## src/rtl/microwave_timer_ctrl.sv

```systemverilog
//------------------------------------------------------------------------------
// microwave_timer_ctrl
//
// Purpose:
//   Microwave oven cook timer. Digits are entered on a 10-key keypad and shift
//   in from the right. Start begins a countdown while the door is closed. Stop
//   pauses the countdown, and a second stop clears it. Opening the door also
//   pauses. At 0:00 the controller returns to idle and pulses done for one
//   cycle. The time is shown on 7-segment displays (active-high, bit0=a ..
//   bit6=g) with no blanking.
//
// Parameters:
//   TICKS_PER_SEC : clock cycles per countdown second (2..65535)
//   MIN_DIGITS    : number of minutes digits (1..3)
//
// Ports:
//   clock         : system clock, rising-edge active
//   clearn        : asynchronous active-low reset
//   startn        : start/resume button, active-low
//   stopn         : stop/clear button, active-low
//   door_closed   : 1 = door closed
//   keypad[9:0]   : bit k = digit key k pressed
//   power_level   : [3:0] duty level 0..10 (values above 10 count as 10),
//                   present only with POWER_LEVEL_EN
//   mag_on        : magnetron enable (registered)
//   done          : one-cycle pulse when cooking completes
//   sec_ones_segs : seconds-ones display
//   sec_tens_segs : seconds-tens display
//   mins_segs     : minutes displays, least-significant digit in bits [6:0]
//
// Configuration macro:
//   POWER_LEVEL_EN : adds the power_level input. mag_on then follows a duty
//                    cycle within each second while cooking. Without it,
//                    mag_on is high for the whole time the timer is cooking.
//------------------------------------------------------------------------------
module microwave_timer_ctrl #(
   parameter int TICKS_PER_SEC = 100,
   parameter int MIN_DIGITS    = 1
) (
   input  logic                      clock,
   input  logic                      clearn,
   input  logic                      startn,
   input  logic                      stopn,
   input  logic                      door_closed,
   input  logic [9:0]                keypad,
`ifdef POWER_LEVEL_EN
   input  logic [3:0]                power_level,
`endif
   output logic                      mag_on,
   output logic                      done,
   output logic [6:0]                sec_ones_segs,
   output logic [6:0]                sec_tens_segs,
   output logic [7*MIN_DIGITS-1:0]   mins_segs
);

   // Digit order in the packed time vector (4 bits per BCD digit):
   //   [3:0] sec_ones, [7:4] sec_tens, [11:8] mins[0], ... up to the top minute.
   localparam int ND = MIN_DIGITS + 2;
   localparam int DW = 4 * ND;

   localparam logic [15:0] PRESC_MAX = 16'(TICKS_PER_SEC - 1);
   localparam logic [31:0] TPS32     = 32'(TICKS_PER_SEC);

   typedef enum logic [1:0] {
      IDLE  = 2'd0,
      COOK  = 2'd1,
      PAUSE = 2'd2
   } state_t;

   //---------------------------------------------------------------------------
   // 7-segment encoder, active-high, bit0=a .. bit6=g
   //---------------------------------------------------------------------------
   function automatic logic [6:0] seg7(input logic [3:0] d);
      logic [6:0] s;
      case (d)
         4'd0:    s = 7'b0111111;
         4'd1:    s = 7'b0000110;
         4'd2:    s = 7'b1011011;
         4'd3:    s = 7'b1001111;
         4'd4:    s = 7'b1100110;
         4'd5:    s = 7'b1101101;
         4'd6:    s = 7'b1111101;
         4'd7:    s = 7'b0000111;
         4'd8:    s = 7'b1111111;
         4'd9:    s = 7'b1101111;
         default: s = 7'b0111111;  // non-BCD codes cannot be entered
      endcase
      return s;
   endfunction

   //---------------------------------------------------------------------------
   // One-second decrement with borrow. sec_tens wraps 0 -> 5. All other digits
   // wrap 0 -> 9. sec_tens values 6..9 typed on the keypad are not
   // normalised, so 0:99 counts to 0:98. The caller never passes all-zero.
   //---------------------------------------------------------------------------
   function automatic logic [DW-1:0] dec_time(input logic [DW-1:0] t);
      logic [DW-1:0] r;
      logic          borrow;
      r      = t;
      borrow = 1'b1;
      for (int i = 0; i < ND; i++) begin
         if (borrow) begin
            if (r[4*i +: 4] == 4'd0) begin
               r[4*i +: 4] = (i == 1) ? 4'd5 : 4'd9;
            end else begin
               r[4*i +: 4] = r[4*i +: 4] - 4'd1;
               borrow      = 1'b0;
            end
         end
      end
      return r;
   endfunction

   //---------------------------------------------------------------------------
   // State
   //---------------------------------------------------------------------------
   state_t          state_q,  state_d;
   logic [DW-1:0]   digits_q, digits_d;
   logic [15:0]     presc_q,  presc_d;
   logic            start_seen_q, start_seen_d;
   logic            stop_seen_q,  stop_seen_d;
   logic [9:0]      keypad_q, keypad_d;
   logic            mag_on_q, mag_on_d;
   logic            done_q,   done_d;

   // Edge-detect and key decode
   logic            start_ev;
   logic            stop_ev;
   logic [9:0]      new_keys;
   logic            key_hit;
   logic [3:0]      key_val;
   logic [DW-1:0]   dec_val;

`ifdef POWER_LEVEL_EN
   logic [3:0]      power_clamped;
`endif

   always_comb begin
      start_ev = ~startn & ~start_seen_q;
      stop_ev  = ~stopn  & ~stop_seen_q;
      new_keys = keypad & ~keypad_q;

      // Scan from the top down so the lowest newly pressed key wins.
      key_hit = 1'b0;
      key_val = 4'd0;
      for (int k = 9; k >= 0; k--) begin
         if (new_keys[k]) begin
            key_hit = 1'b1;
            key_val = 4'(k);
         end
      end

      dec_val = dec_time(digits_q);
   end

   //---------------------------------------------------------------------------
   // Next-state logic
   //---------------------------------------------------------------------------
   always_comb begin
      state_d      = state_q;
      digits_d     = digits_q;
      presc_d      = presc_q;
      done_d       = 1'b0;
      start_seen_d = ~startn;
      stop_seen_d  = ~stopn;
      keypad_d     = keypad;

      case (state_q)
         IDLE: begin
            // Stop takes priority over start. In idle it acts as a clear.
            if (stop_ev) begin
               digits_d = '0;
            end else if (start_ev && door_closed && (digits_q != '0)) begin
               state_d = COOK;
               presc_d = '0;
            end else if (key_hit) begin
               // Shift left by one digit. The top minutes digit falls off.
               digits_d = {digits_q[DW-5:0], key_val};
            end
         end

         COOK: begin
            if (stop_ev || !door_closed) begin
               state_d = PAUSE;
            end else if (presc_q == PRESC_MAX) begin
               presc_d  = '0;
               digits_d = dec_val;
               if (dec_val == '0) begin
                  state_d = IDLE;
                  done_d  = 1'b1;
               end
            end else begin
               presc_d = presc_q + 16'd1;
            end
         end

         PAUSE: begin
            if (stop_ev) begin
               state_d  = IDLE;
               digits_d = '0;
               presc_d  = '0;
            end else if (start_ev && door_closed) begin
               // Resume mid-second. The prescaler keeps its value.
               state_d = COOK;
            end
         end

         default: begin
            state_d = IDLE;
         end
      endcase

`ifdef POWER_LEVEL_EN
      power_clamped = (power_level > 4'd10) ? 4'd10 : power_level;
      // Duty cycle within each second: on while presc/TPS < level/10.
      mag_on_d = (state_d == COOK) &&
                 ((32'(presc_d) * 32'd10) < (32'(power_clamped) * TPS32));
`else
      mag_on_d = (state_d == COOK);
`endif
   end

   //---------------------------------------------------------------------------
   // Registers
   //---------------------------------------------------------------------------
   always_ff @(posedge clock or negedge clearn) begin
      if (!clearn) begin
         state_q      <= IDLE;
         digits_q     <= '0;
         presc_q      <= '0;
         start_seen_q <= 1'b0;
         stop_seen_q  <= 1'b0;
         keypad_q     <= '0;
         mag_on_q     <= 1'b0;
         done_q       <= 1'b0;
      end else begin
         state_q      <= state_d;
         digits_q     <= digits_d;
         presc_q      <= presc_d;
         start_seen_q <= start_seen_d;
         stop_seen_q  <= stop_seen_d;
         keypad_q     <= keypad_d;
         mag_on_q     <= mag_on_d;
         done_q       <= done_d;
      end
   end

   //---------------------------------------------------------------------------
   // Outputs
   //---------------------------------------------------------------------------
   assign mag_on        = mag_on_q;
   assign done          = done_q;
   assign sec_ones_segs = seg7(digits_q[3:0]);
   assign sec_tens_segs = seg7(digits_q[7:4]);

   for (genvar g = 0; g < MIN_DIGITS; g++) begin : g_mins
      assign mins_segs[7*g +: 7] = seg7(digits_q[8 + 4*g +: 4]);
   end

endmodule

```

## config.mk

```make
export PLATFORM = ihp-sg13g2
export DESIGN_NAME = microwave_timer_ctrl
export DESIGN_NICKNAME = d
export VERILOG_FILES = /design/src/rtl/microwave_timer_ctrl.sv
export SDC_FILE = /design/constraint.sdc
export NUM_CORES = 1
export LEC_CHECK = 0
export ABC_CLOCK_PERIOD_IN_PS = 1300
export BUFFER_PORTS_ARGS = -buffer_cell sg13g2_buf_2
export CAP_MARGIN = 20
export CORE_AREA = 18 18 159 162
export DETAILED_ROUTE_END_ITERATION = 7
export DIE_AREA = 0 0 177 180
export GPL_TIMING_DRIVEN = 1
export HOLD_SLACK_MARGIN = 0.15
export PLACE_DENSITY_LB_ADDON = 0.1
export SYNTH_ARGS = -nofsm -noshare
export SYNTH_HDL_FRONTEND = slang
export SYNTH_SLANG_ARGS = --single-unit
```

## constraint.sdc

```tcl
create_clock -name clock -period 1.3 [get_ports clock]
set_clock_uncertainty 0.1 [all_clocks]
set_input_delay 0.13 -clock clock [delete_from_list [all_inputs] [get_ports clock]]
set_output_delay 0.13 -clock clock [all_outputs]
set_load 0.02 [all_outputs]
```

==> flow_summary.ini, run 1 <==
[timing]
fin_tns_setup_ps = -486.7
finalCriticalPeriod_ps = 1357
timing_worst_slew_pin_value_ps = 246.0
rsz0062_at_grt = true
fmax_mhz = 736.8
timing.final.max_slew_violations = 0
timing.final.ws_setup_ps = -57.18
report.final.setup_viol = 15
fin_worst_hold_slack_ps = 229.0
timing.final.hold_violations = 0
final_min_period_over_clock_period_pct = 104.4
number_of_max_fanout_violations_in_the_final_report = 0
slew-limit-headroom_pct = 90.19

[run_status]
outcome = finished with violations
violations = negative setup slack

[final_layout]
insertedDiodeCount = 0
finalInstanceArea_um2 = 6799
non_filler_instance_count_after_layout = 502
nets = 514
fraction_of_final_layout_cells_with_drive_strength_greater_than_1_pct = 24.30
final_core_utilization_pct = 34.56
areaGrowthSynthToFinish_pct = 39.09

[grt]
grt-ovfl-total = 0
grt_antenna_before_repair = 0
grt_max_degree = 9
grt_pass1_vias = 2883
track_usage_pct = 4.791
grt_pass1_wl_mm = 17.86

[setup_path]
worst-path-max-fanout = 6
cpPeakStageDelay_ps = 190
start_kind = flop
crit_path_end_kind = flop
setup.worst_path.start = presc_q[1]
critical_path_class = flop to flop
worst-endpoint-required_ps = 1250
cp_cell_sequence = and4_1 -> nand4_1 -> buf_4 -> nand2_2 -> nand4_1 -> buf_4 -> buf_1 -> o21ai_1 -> o21ai_1
r2r_start = presc_q[1]
critical-path-slowest-cell = sg13g2_dfrbpq_1
cp_arrival_ps = 1310

[synth]
seq_area_frac_synth_pct = 43.10
synthDominantAreaCellType = sg13g2_dfrbpq_1
yosys.area.top_type_share_pct = 43.10
synth_top_flop_cell = sg13g2_dfrbpq_1
syn-num-nets = 353
yosys-top-cells-area = sg13g2_dfrbpq_1 43%, sg13g2_o21ai_1 8.4%, sg13g2_nor2_1 5.6%
yosys.cell_types.count = 30
syn-cell-area_um2 = 4888
post_synth_inst_count = 338
yosysWarningCount = 1
synthesis.area_per_instance_um2 = 14.46
synth.ff_latch_count = 43

[job]
timing.max_cap.violations = 0

[worst_hold_path]
hold_crit_path_type = input port to flop
worstHoldStart = door_closed

[drt]
drt-pass1-iter-count = 4
wl_mm = 11.22
detailedRoute.firstIterationViolations = 113
drt_drc = 0
detailroute.via_count = 2798
drt.antenna.violating_nets = 0
via_per_inst = 5.574
routedWlPerCell_um = 22.34

[place]
detailed_place_hpwl_mm = 8.698
place.gp.congestion = 0.4797
port_buffers = 37
detailed_place.area_um2 = 5862
dp_cells = 459

[die]
row_count = 37
die_w_um = 177
placeableCoreArea_um2 = 19670
number_of_primary_i_o_pins = 38
initial_core_util_pct = 24.85
tapCellCount = 0
die-area_um2 = 31860
die_height_um = 180

[clocking]
tritoncts = done
tritoncts_num_sinks = 43
clock_transition_time_at_the_flip_flop_clock_pins_of_the_worst_setup_and_hold_paths_ps = 30
htree_levels = 3
clk-insertion-delay-late_ps = 170
clk_root_buffer_cell = sg13g2_buf_8
cts_made_buffers = 9
clockBufferDepth = 2

[pwr]
leakage_power_summed_over_all_cells_nw = 835.3
max-vdd-ir-drop_uv = 9174
pwr_density_cell_nw_per_um2 = 941.3
where the power goes:
part	total (mW)	internal (mW)	switching, mW
sequential	2.18	2.09	0.0932
clock	0.882	0.520	0.361
combinational	3.33	1.61	1.72
total	6.40	4.22	2.17
worst max-delay path: cells and delay by family, from the launching register on:
kind | cells | cell delay [ps]
simple gates | 4 | 470
buf+inv | 3 | 320
flops | 1 | 190
compound gates | 2 | 160
cell type report:
cell class,count,area (um^2)
clock buffers,9,212.3
fillers,1351,12870
inverters,14,78.02
repair buffers,170,1771
multi-input cells,261,2586
clock inverters,5,27.22
flip-flops and latches,43,2125
through the flow:
stage / total power [mW] / setup WS [ps]
after global routing: 6.854 / -174.0
after detailed placement: 4.999 / -165.7
after floorplan: 3.977 / -41.00
after global placement: 5.009 / -159.4
final: 6.399 / -57.18
after CTS: 6.158 / -74.69
metal layers:
layer | track usage [%] | routed length [um]
Metal5 | 0 | 0
Metal4 | 0 | 112
Metal3 | 8.179 | 5164
Metal2 | 11.26 | 5939
timing repair:
| item | 4_1_cts | 5_1_grt |
|---|---|---|
| pin swaps | 22 | 24 |
| endpoints found under the hold margin | 15 | 0 |
| endpoints found under the setup margin | 40 | 42 |
| resized for setup | 38 | 37 |
| setup buffers | 11 | 8 |
| hold buffers | 13 | 0 |
cell usage in the layout, fill, tap and decap left out, drive strengths merged, types with 8 or more instances in the layout:
cell,netlist,final
buf,20,166
a22oi,15,15
dfrbpq,43,43
nor2b,16,16
dlygate4sd3,0,13
and2,9,9
o21ai,45,45
nand3,11,11
nand2,34,34
nor3,10,10
inv,14,19
xor2,12,12
nor2,38,38
nor4,8,8
a21oi,20,20
nand4,13,13
path summary, 6_finish.rpt:
| check | endpoint | slack (ps) | cells past startpoint |
|---|---|---|---|
| setup / recovery | digits_q[7] | -60 | 9 |
| hold / removal | state_q[1] | 230 | 5 |
| setup reg to reg | digits_q[7] | -60 | 9 |
| hold reg to reg | digits_q[3] | 250 | 2 |
| max in group asynchronous | presc_q[9] | 250 | 4 |
| min in group asynchronous | presc_q[5] | 480 | 2 |
registers in the layout, indices dropped and copies added, names as in the netlist:
| signal | count |
|---|---|
| presc_q | 16 |
| digits_q | 12 |
| keypad_q | 10 |
| done | 1 |
| mag_on | 1 |
| start_seen_q | 1 |
| state_q | 1 |
| stop_seen_q | 1 |
kinds of logic (layout without fill, tap and decap cells):
group,count (synthesis),after routing,synth area share [%]
DFF,43,43,43.10
and+or+nand+nor,161,161,29.66
AOI/OAI and AO/OA,83,83,16.17
buffers and inverters,34,198,5.717
muxes,4,4,1.485
xor gates and xnor gates,13,13,3.861
synthesized netlist by cell type, types with 2 or more instances:
| cell type | number |
|---|---|
| sg13g2_a21o_1 | 3 |
| sg13g2_a21oi_1 | 20 |
| sg13g2_a22oi_1 | 15 |
| sg13g2_and2_1 | 9 |
| sg13g2_and3_1 | 3 |
| sg13g2_and4_1 | 4 |
| sg13g2_buf_1 | 13 |
| sg13g2_buf_2 | 2 |
| sg13g2_buf_4 | 3 |
| sg13g2_buf_8 | 2 |
| sg13g2_dfrbpq_1 | 43 |
| sg13g2_inv_1 | 14 |
| sg13g2_mux2_1 | 4 |
| sg13g2_nand2_1 | 34 |
| sg13g2_nand2b_1 | 5 |
| sg13g2_nand3_1 | 11 |
| sg13g2_nand3b_1 | 3 |
| sg13g2_nand4_1 | 13 |
| sg13g2_nor2_1 | 38 |
| sg13g2_nor2b_1 | 16 |
| sg13g2_nor3_1 | 9 |
| sg13g2_nor4_1 | 6 |
| sg13g2_nor4_2 | 2 |
| sg13g2_o21ai_1 | 45 |
| sg13g2_or2_1 | 5 |
| sg13g2_xor2_1 | 12 |
Power figures use the tool's default switching activity.
==> run 2, diff against run 1 <==
--- a/config.mk
+++ b/config.mk
@@ -5,12 +5,11 @@
 export SDC_FILE = /design/constraint.sdc
 export NUM_CORES = 1
 export LEC_CHECK = 0
-export ABC_CLOCK_PERIOD_IN_PS = 1300
 export BUFFER_PORTS_ARGS = -buffer_cell sg13g2_buf_2
 export CAP_MARGIN = 20
-export CORE_AREA = 18 18 159 162
+export CORE_AREA = 18 18 114 117
 export DETAILED_ROUTE_END_ITERATION = 7
-export DIE_AREA = 0 0 177 180
+export DIE_AREA = 0 0 132 135
 export GPL_TIMING_DRIVEN = 1
 export HOLD_SLACK_MARGIN = 0.15
 export PLACE_DENSITY_LB_ADDON = 0.1
==> constraint.sdc (replaced) <==
create_clock -name clock -period 1.5 [get_ports clock]
set_clock_uncertainty 0.1 [all_clocks]
set_input_delay 0.15 -clock clock [delete_from_list [all_inputs] [get_ports clock]]
set_output_delay 0.15 -clock clock [all_outputs]
set_load 0.02 [all_outputs]
==> flow_summary.ini, run 2 (synthesized netlist as in run 1, its figures left out) <==
[grt]
grt_antenna_before_repair = 0
grt_max_degree = 9
track_usage_pct = 7.513
metal2_track_utilization_from_global_routing_pct = 20.78
top_usage_layer = Metal2
grtUsagemetal4_pct = 0
grt_pass1_vias = 2573
globalRoutemetal3Util_pct = 10.74
grt-ovfl-total = 0
grt_pass1_wl_mm = 15.38

[job]
timing.max_cap.violations = 0

[clocking]
clock_transition_time_at_the_flip_flop_clock_pins_of_the_worst_setup_and_hold_paths_ps = 40
htree_levels = 3
cts_made_buffers = 9
tritoncts_num_sinks = 43
tritoncts = done
clockBufferDepth = 2
clk_root_buffer_cell = sg13g2_buf_4
clk-insertion-delay-late_ps = 230

[place]
place.gp.congestion = 0.4776
minimum_setup_slack_after_placement_ps = 19.67
port_buffers = 37
detailed_place_hpwl_mm = 7.149
detailed_place.area_um2 = 5425

[run_status]
outcome = finished clean

[drt]
drt_drc = 0
wl_mm = 9.501
detailroute.via_count = 2686
drt.antenna.violating_nets = 0
via_per_inst = 6.091
detailedRoute.firstIterationViolations = 201
routedWlPerCell_um = 21.54
drt-pass1-iter-count = 4

[setup_path]
cp_arrival_ps = 1450
critical_path_class = input port to flop
start_kind = input port
worst-endpoint-required_ps = 1510
worst-path-max-fanout = 7
crit_path_end_kind = flop

[final_layout]
nets = 453
multi_input_area_um2 = 2540
mostFrequentLayoutCells = 48 x sg13g2_buf_1, 45 x sg13g2_o21ai_1, 43 x sg13g2_dfrbpq_1
register_area_um2 = 2107
finalInstanceArea_um2 = 5917
areaGrowthSynthToFinish_pct = 21.05
flip_flop_count_of_the_largest_register_all_copies_and_words_added = 16
fraction_of_final_layout_cells_with_drive_strength_greater_than_1_pct = 14.74
fillers = 495
insertedDiodeCount = 0
largest_registers = presc_q: 16 flops, digits_q: 12 flops, keypad_q: 10 flops
registers.top_by_ff_count = presc_q
mostFrequentLayoutCell = sg13g2_buf_1

[timing]
fmax_mhz = 693.6
slew-limit-headroom_pct = 88.72
final_min_period_over_clock_period_pct = 96.11
finalCriticalPeriod_ps = 1442
timing.final.max_slew_violations = 0
timing_worst_slew_pin_value_ps = 282.8
fin_tns_setup_ps = 0
timing.final.hold_violations = 0
timing.final.ws_setup_ps = 58.28
number_of_max_fanout_violations_in_the_final_report = 0
report.final.setup_viol = 0
rsz0062_at_grt = false

[worst_hold_path]
hold_crit_path_type = input port to flop

[die]
number_of_primary_i_o_pins = 38
row_count = 25
die_w_um = 132
die-area_um2 = 17820
tapCellCount = 0
initial_core_util_pct = 54.15
die_height_um = 135
placeableCoreArea_um2 = 9027

[pwr]
power_mw = 4.618
pwr_density_cell_nw_per_um2 = 780.6
leakage_power_summed_over_all_cells_nw = 221.6
max-vdd-ir-drop_uv = 5085
## run 2: cell types whose count changed in the layout (fill, tap and decap cells not counted), sizes merged
| cell | previous run | this run |
|---|---|---|
| buf | 166 | 104 |
| dlygate4sd3 | 13 | 14 |
## run 2: worst paths after layout
kind | from | endpoint | slack (ps) | depth (start not counted)
worst max-delay path | keypad[3] | digits_q[10] | 60 | 9
worst max register to register | digits_q[6] | digits_q[7] | 70 | 9
max in group asynchronous | clearn | keypad_q[5] | 550 | 3
min in group asynchronous | clearn | keypad_q[0] | 440 | 2
worst min register to register | presc_q[15] | presc_q[15] | 240 | 2
worst min-delay path | door_closed | mag_on | 200 | 6
## run 2: timing repair
| action | 4_1_cts | 5_1_grt |
|---|---|---|
| endpoints found under the hold margin | 14 | 0 |
| setup endpoints to repair | 2 | 20 |
| resized for setup | 1 | 11 |
| setup buffers | 0 | 5 |
| hold buffers | 14 | 0 |
| pin swaps | 1 | 4 |
## run 2: critical path: stages
cell	delay (ps)
sg13g2_dlygate4sd3_1	360
sg13g2_buf_2	80
sg13g2_nor2b_1	100
sg13g2_nor4_2	140
sg13g2_nand4_1	160
sg13g2_nand4_1	80
sg13g2_buf_4	110
sg13g2_buf_4	100
sg13g2_mux2_1	150
## run 2: final cells by class
cell class / instances / area share [%]
Clock inverter: 5 / 0.4600
Timing Repair Buffer: 109 / 17.51
Clock buffer: 9 / 2.208
Sequential cell: 43 / 35.60
Inverter: 14 / 1.288
Multi-Input combinational cell: 261 / 42.93
## run 2: metrics by stage
step,hold WS [ps],instances,utilization (%)
floorplan,82.23,338,-
CTS,196.9,436,64.40
global route,244.3,441,65.55
global placement,146.2,408,60.10
detailed placement,147.9,408,60.10
finish,201.2,441,65.55
## run 2: report_power, final
group | total [mW] | internal [mW] | switching [mW]
sequential | 1.88 | 1.79 | 0.0909
clock | 0.489 | 0.231 | 0.258
combinational | 2.25 | 0.934 | 1.31
## run 2: per-layer routing
metal   part of all wire, %  wire, um
Metal4                  5.4       509
Metal3                   41      3922
Metal5                    0         0
Metal2                   53      5068
==> run 3, diff against run 2 <==
--- a/config.mk
+++ b/config.mk
@@ -7,9 +7,9 @@
 export LEC_CHECK = 0
 export BUFFER_PORTS_ARGS = -buffer_cell sg13g2_buf_2
 export CAP_MARGIN = 20
-export CORE_AREA = 18 18 114 117
+export CORE_AREA = 18 18 96 138
 export DETAILED_ROUTE_END_ITERATION = 7
-export DIE_AREA = 0 0 132 135
+export DIE_AREA = 0 0 114 156
 export GPL_TIMING_DRIVEN = 1
 export HOLD_SLACK_MARGIN = 0.15
 export PLACE_DENSITY_LB_ADDON = 0.1
==> flow_summary.ini, run 3 (synthesized netlist as in run 1, its figures left out) <==
[grt]
grt_pass1_wl_mm = 16.29
track_usage_pct = 8.113
grt_pass1_vias = 2588
grt-ovfl-total = 0
grt_antenna_before_repair = 0
grt_max_degree = 9

[setup_path]
critical_path_depth = 7
critical-path-slowest-cell = sg13g2_dfrbpq_1
cp_arrival_ps = 1400
cp_common_cell = sg13g2_nand4_1
crit_path_end_kind = flop
worst-path-max-fanout = 5
worst-path-buf-inv = 1
critical_path_class = flop to flop
cp-endpoint = presc_q[15]
r2r_start = presc_q[3]
start_kind = flop
r2r_slack_ps = 100
cpPeakStageDelay_ps = 210
worst-endpoint-required_ps = 1500
regToRegEndpoint = presc_q[15]
cp_cell_sequence = buf_1 -> nand4_1 -> nor3_2 -> and3_2 -> nand4_1 -> xor2_1 -> nor2_1
setup.worst_path.start = presc_q[3]
cell_family_contributing_the_most_delay_on_the_critical_path = simple AND/OR/NAND/NOR gates
rr_worst_depth = 7

[drt]
drt_drc = 0
detailedRoute.firstIterationViolations = 249
via_per_inst = 6.079
detailroute.via_count = 2705
drt-pass1-iter-count = 6
wl_mm = 9.848
drt.antenna.violating_nets = 0
routedWlPerCell_um = 22.13

[clocking]
cts_made_buffers = 9
clk-insertion-delay-late_ps = 220
tritoncts = done
clock_transition_time_at_the_flip_flop_clock_pins_of_the_worst_setup_and_hold_paths_ps = 50
tritoncts_num_sinks = 43
clockBufferDepth = 2
htree_levels = 3
clk_root_buffer_cell = sg13g2_buf_4

[pwr]
power.combinational.fraction_pct = 48.8
share_seq_of_total_power_pct = 40.7
pwr_density_cell_nw_per_um2 = 773.2
p_clk_share_pct = 10.5
max-vdd-ir-drop_uv = 21220
internal-power_mw = 2.942
switching_power_mw = 1.679
power.share.switching_pct = 36.33
leakage_power_summed_over_all_cells_nw = 219.9

[final_layout]
mostFrequentLayoutCells = 48 x sg13g2_buf_2, 46 x sg13g2_buf_1, 45 x sg13g2_o21ai_1
fraction_of_final_layout_cells_with_drive_strength_greater_than_1_pct = 16.40
mostFrequentLayoutCell = sg13g2_buf_2
non_filler_instance_count_after_layout = 445
insertedDiodeCount = 0
registers.top_by_ff_count = presc_q
flip_flop_count_of_the_largest_register_all_copies_and_words_added = 16
areaGrowthSynthToFinish_pct = 22.27
largest_registers = presc_q: 16 flops, digits_q: 12 flops, keypad_q: 10 flops
nets = 457

[place]
dp_cells = 414
port_buffers = 37
place.gp.congestion = 0.4755
minimum_setup_slack_after_placement_ps = 41.61
detailed_place_hpwl_mm = 7.725

[run_status]
outcome = finished clean

[timing]
finalCriticalPeriod_ps = 1398
timing.final.max_slew_violations = 0
rsz0062_at_grt = true
fin_worst_hold_slack_ps = 221.9
fmax_mhz = 715.3
report.final.setup_viol = 0
timing.final.hold_violations = 0
number_of_max_fanout_violations_in_the_final_report = 0
timing_worst_slew_pin_value_ps = 241.9
final_min_period_over_clock_period_pct = 93.20
fin_tns_setup_ps = 0
slew-limit-headroom_pct = 90.35
timing.final.ws_setup_ps = 102.0

[die]
tapCellCount = 0
row_count = 31
number_of_primary_i_o_pins = 38
die-area_um2 = 17780
die_height_um = 156
placeableCoreArea_um2 = 9112
initial_core_util_pct = 53.64
die_w_um = 114

[job]
timing.max_cap.violations = 0

[worst_hold_path]
hold_crit_path_type = input port to flop
## run 3: cell types whose count changed in the layout (fill, tap and decap cells not counted), moves of 2 or more
cell / previous run / this run
sg13g2_nor2b_2: 2 / 0
sg13g2_buf_4: 15 / 13
sg13g2_buf_1: 48 / 46
sg13g2_nor2b_1: 14 / 16
sg13g2_nor4_1: 4 / 2
sg13g2_buf_2: 41 / 48
sg13g2_nor4_2: 4 / 6
## run 3: cell type report
cell class / instances / area (um^2)
clock buffers: 9 / 130.6
clock inverters: 5 / 27.22
fillers: 501 / 3135
inverters: 14 / 76.20
multi-input cells: 261 / 2555
flip-flops and latches: 43 / 2108
repair buffers: 113 / 1080
## run 3: tightest hold or removal path, stage by stage
cell and delay (ps):
sg13g2_buf_2 60, sg13g2_nand2b_1 60, sg13g2_or2_1 110, sg13g2_a22oi_1 70, sg13g2_inv_1 40
## run 3: through the flow
| step | total power, mW | area (um^2) | utilization [%] |
|---|---|---|---|
| 6_report | 4.621 | 5977 | 65.59 |
| 5_1_grt | 4.949 | 5977 | 65.59 |
| 3_3_place_gp | 4.052 | 5479 | 60.14 |
| 2_1_floorplan | 3.400 | 4888 | - |
| 4_1_cts | 4.597 | 5868 | 64.40 |
| 3_5_place_dp | 4.089 | 5479 | 60.14 |
## run 3: power by group through the flow
stage                     sequential [mW]  combinational [mW]  clock (mW)
after floorplan                      1.89                1.51           0
after global placement               1.89                2.16           0
after detailed placement             1.90                2.19           0
after CTS                            1.88                2.22       0.496
after global routing                 1.89                2.52       0.540
final                                1.88                2.26       0.484
## run 3: repair_timing
item | in CTS | in global routing
setup endpoints to repair | 1 | 20
gates resized for setup | 1 | 19
hold buffers | 14 | 0
setup buffers | 0 | 3
hold endpoints to repair | 18 | 0
pin swaps | 0 | 6
## run 3: worst min path at each step
stage,cells past startpoint,from,endpoint
finish,5,door_closed,state_q[1]
global route,5,door_closed,done
CTS,6,door_closed,mag_on
detailed placement,1,keypad[8],keypad_q[8]
global placement,1,keypad[6],keypad_q[6]
floorplan,0,keypad[0],keypad_q[0]
## run 3: per-layer routing
metal	vias to the layer above	wire [um]	GRT usage [%]
Metal5	-	0	0
Metal3	79	3374	9.613
Metal1	1427	-	-
Metal4	0	421	0
Metal2	1199	6052	24.42
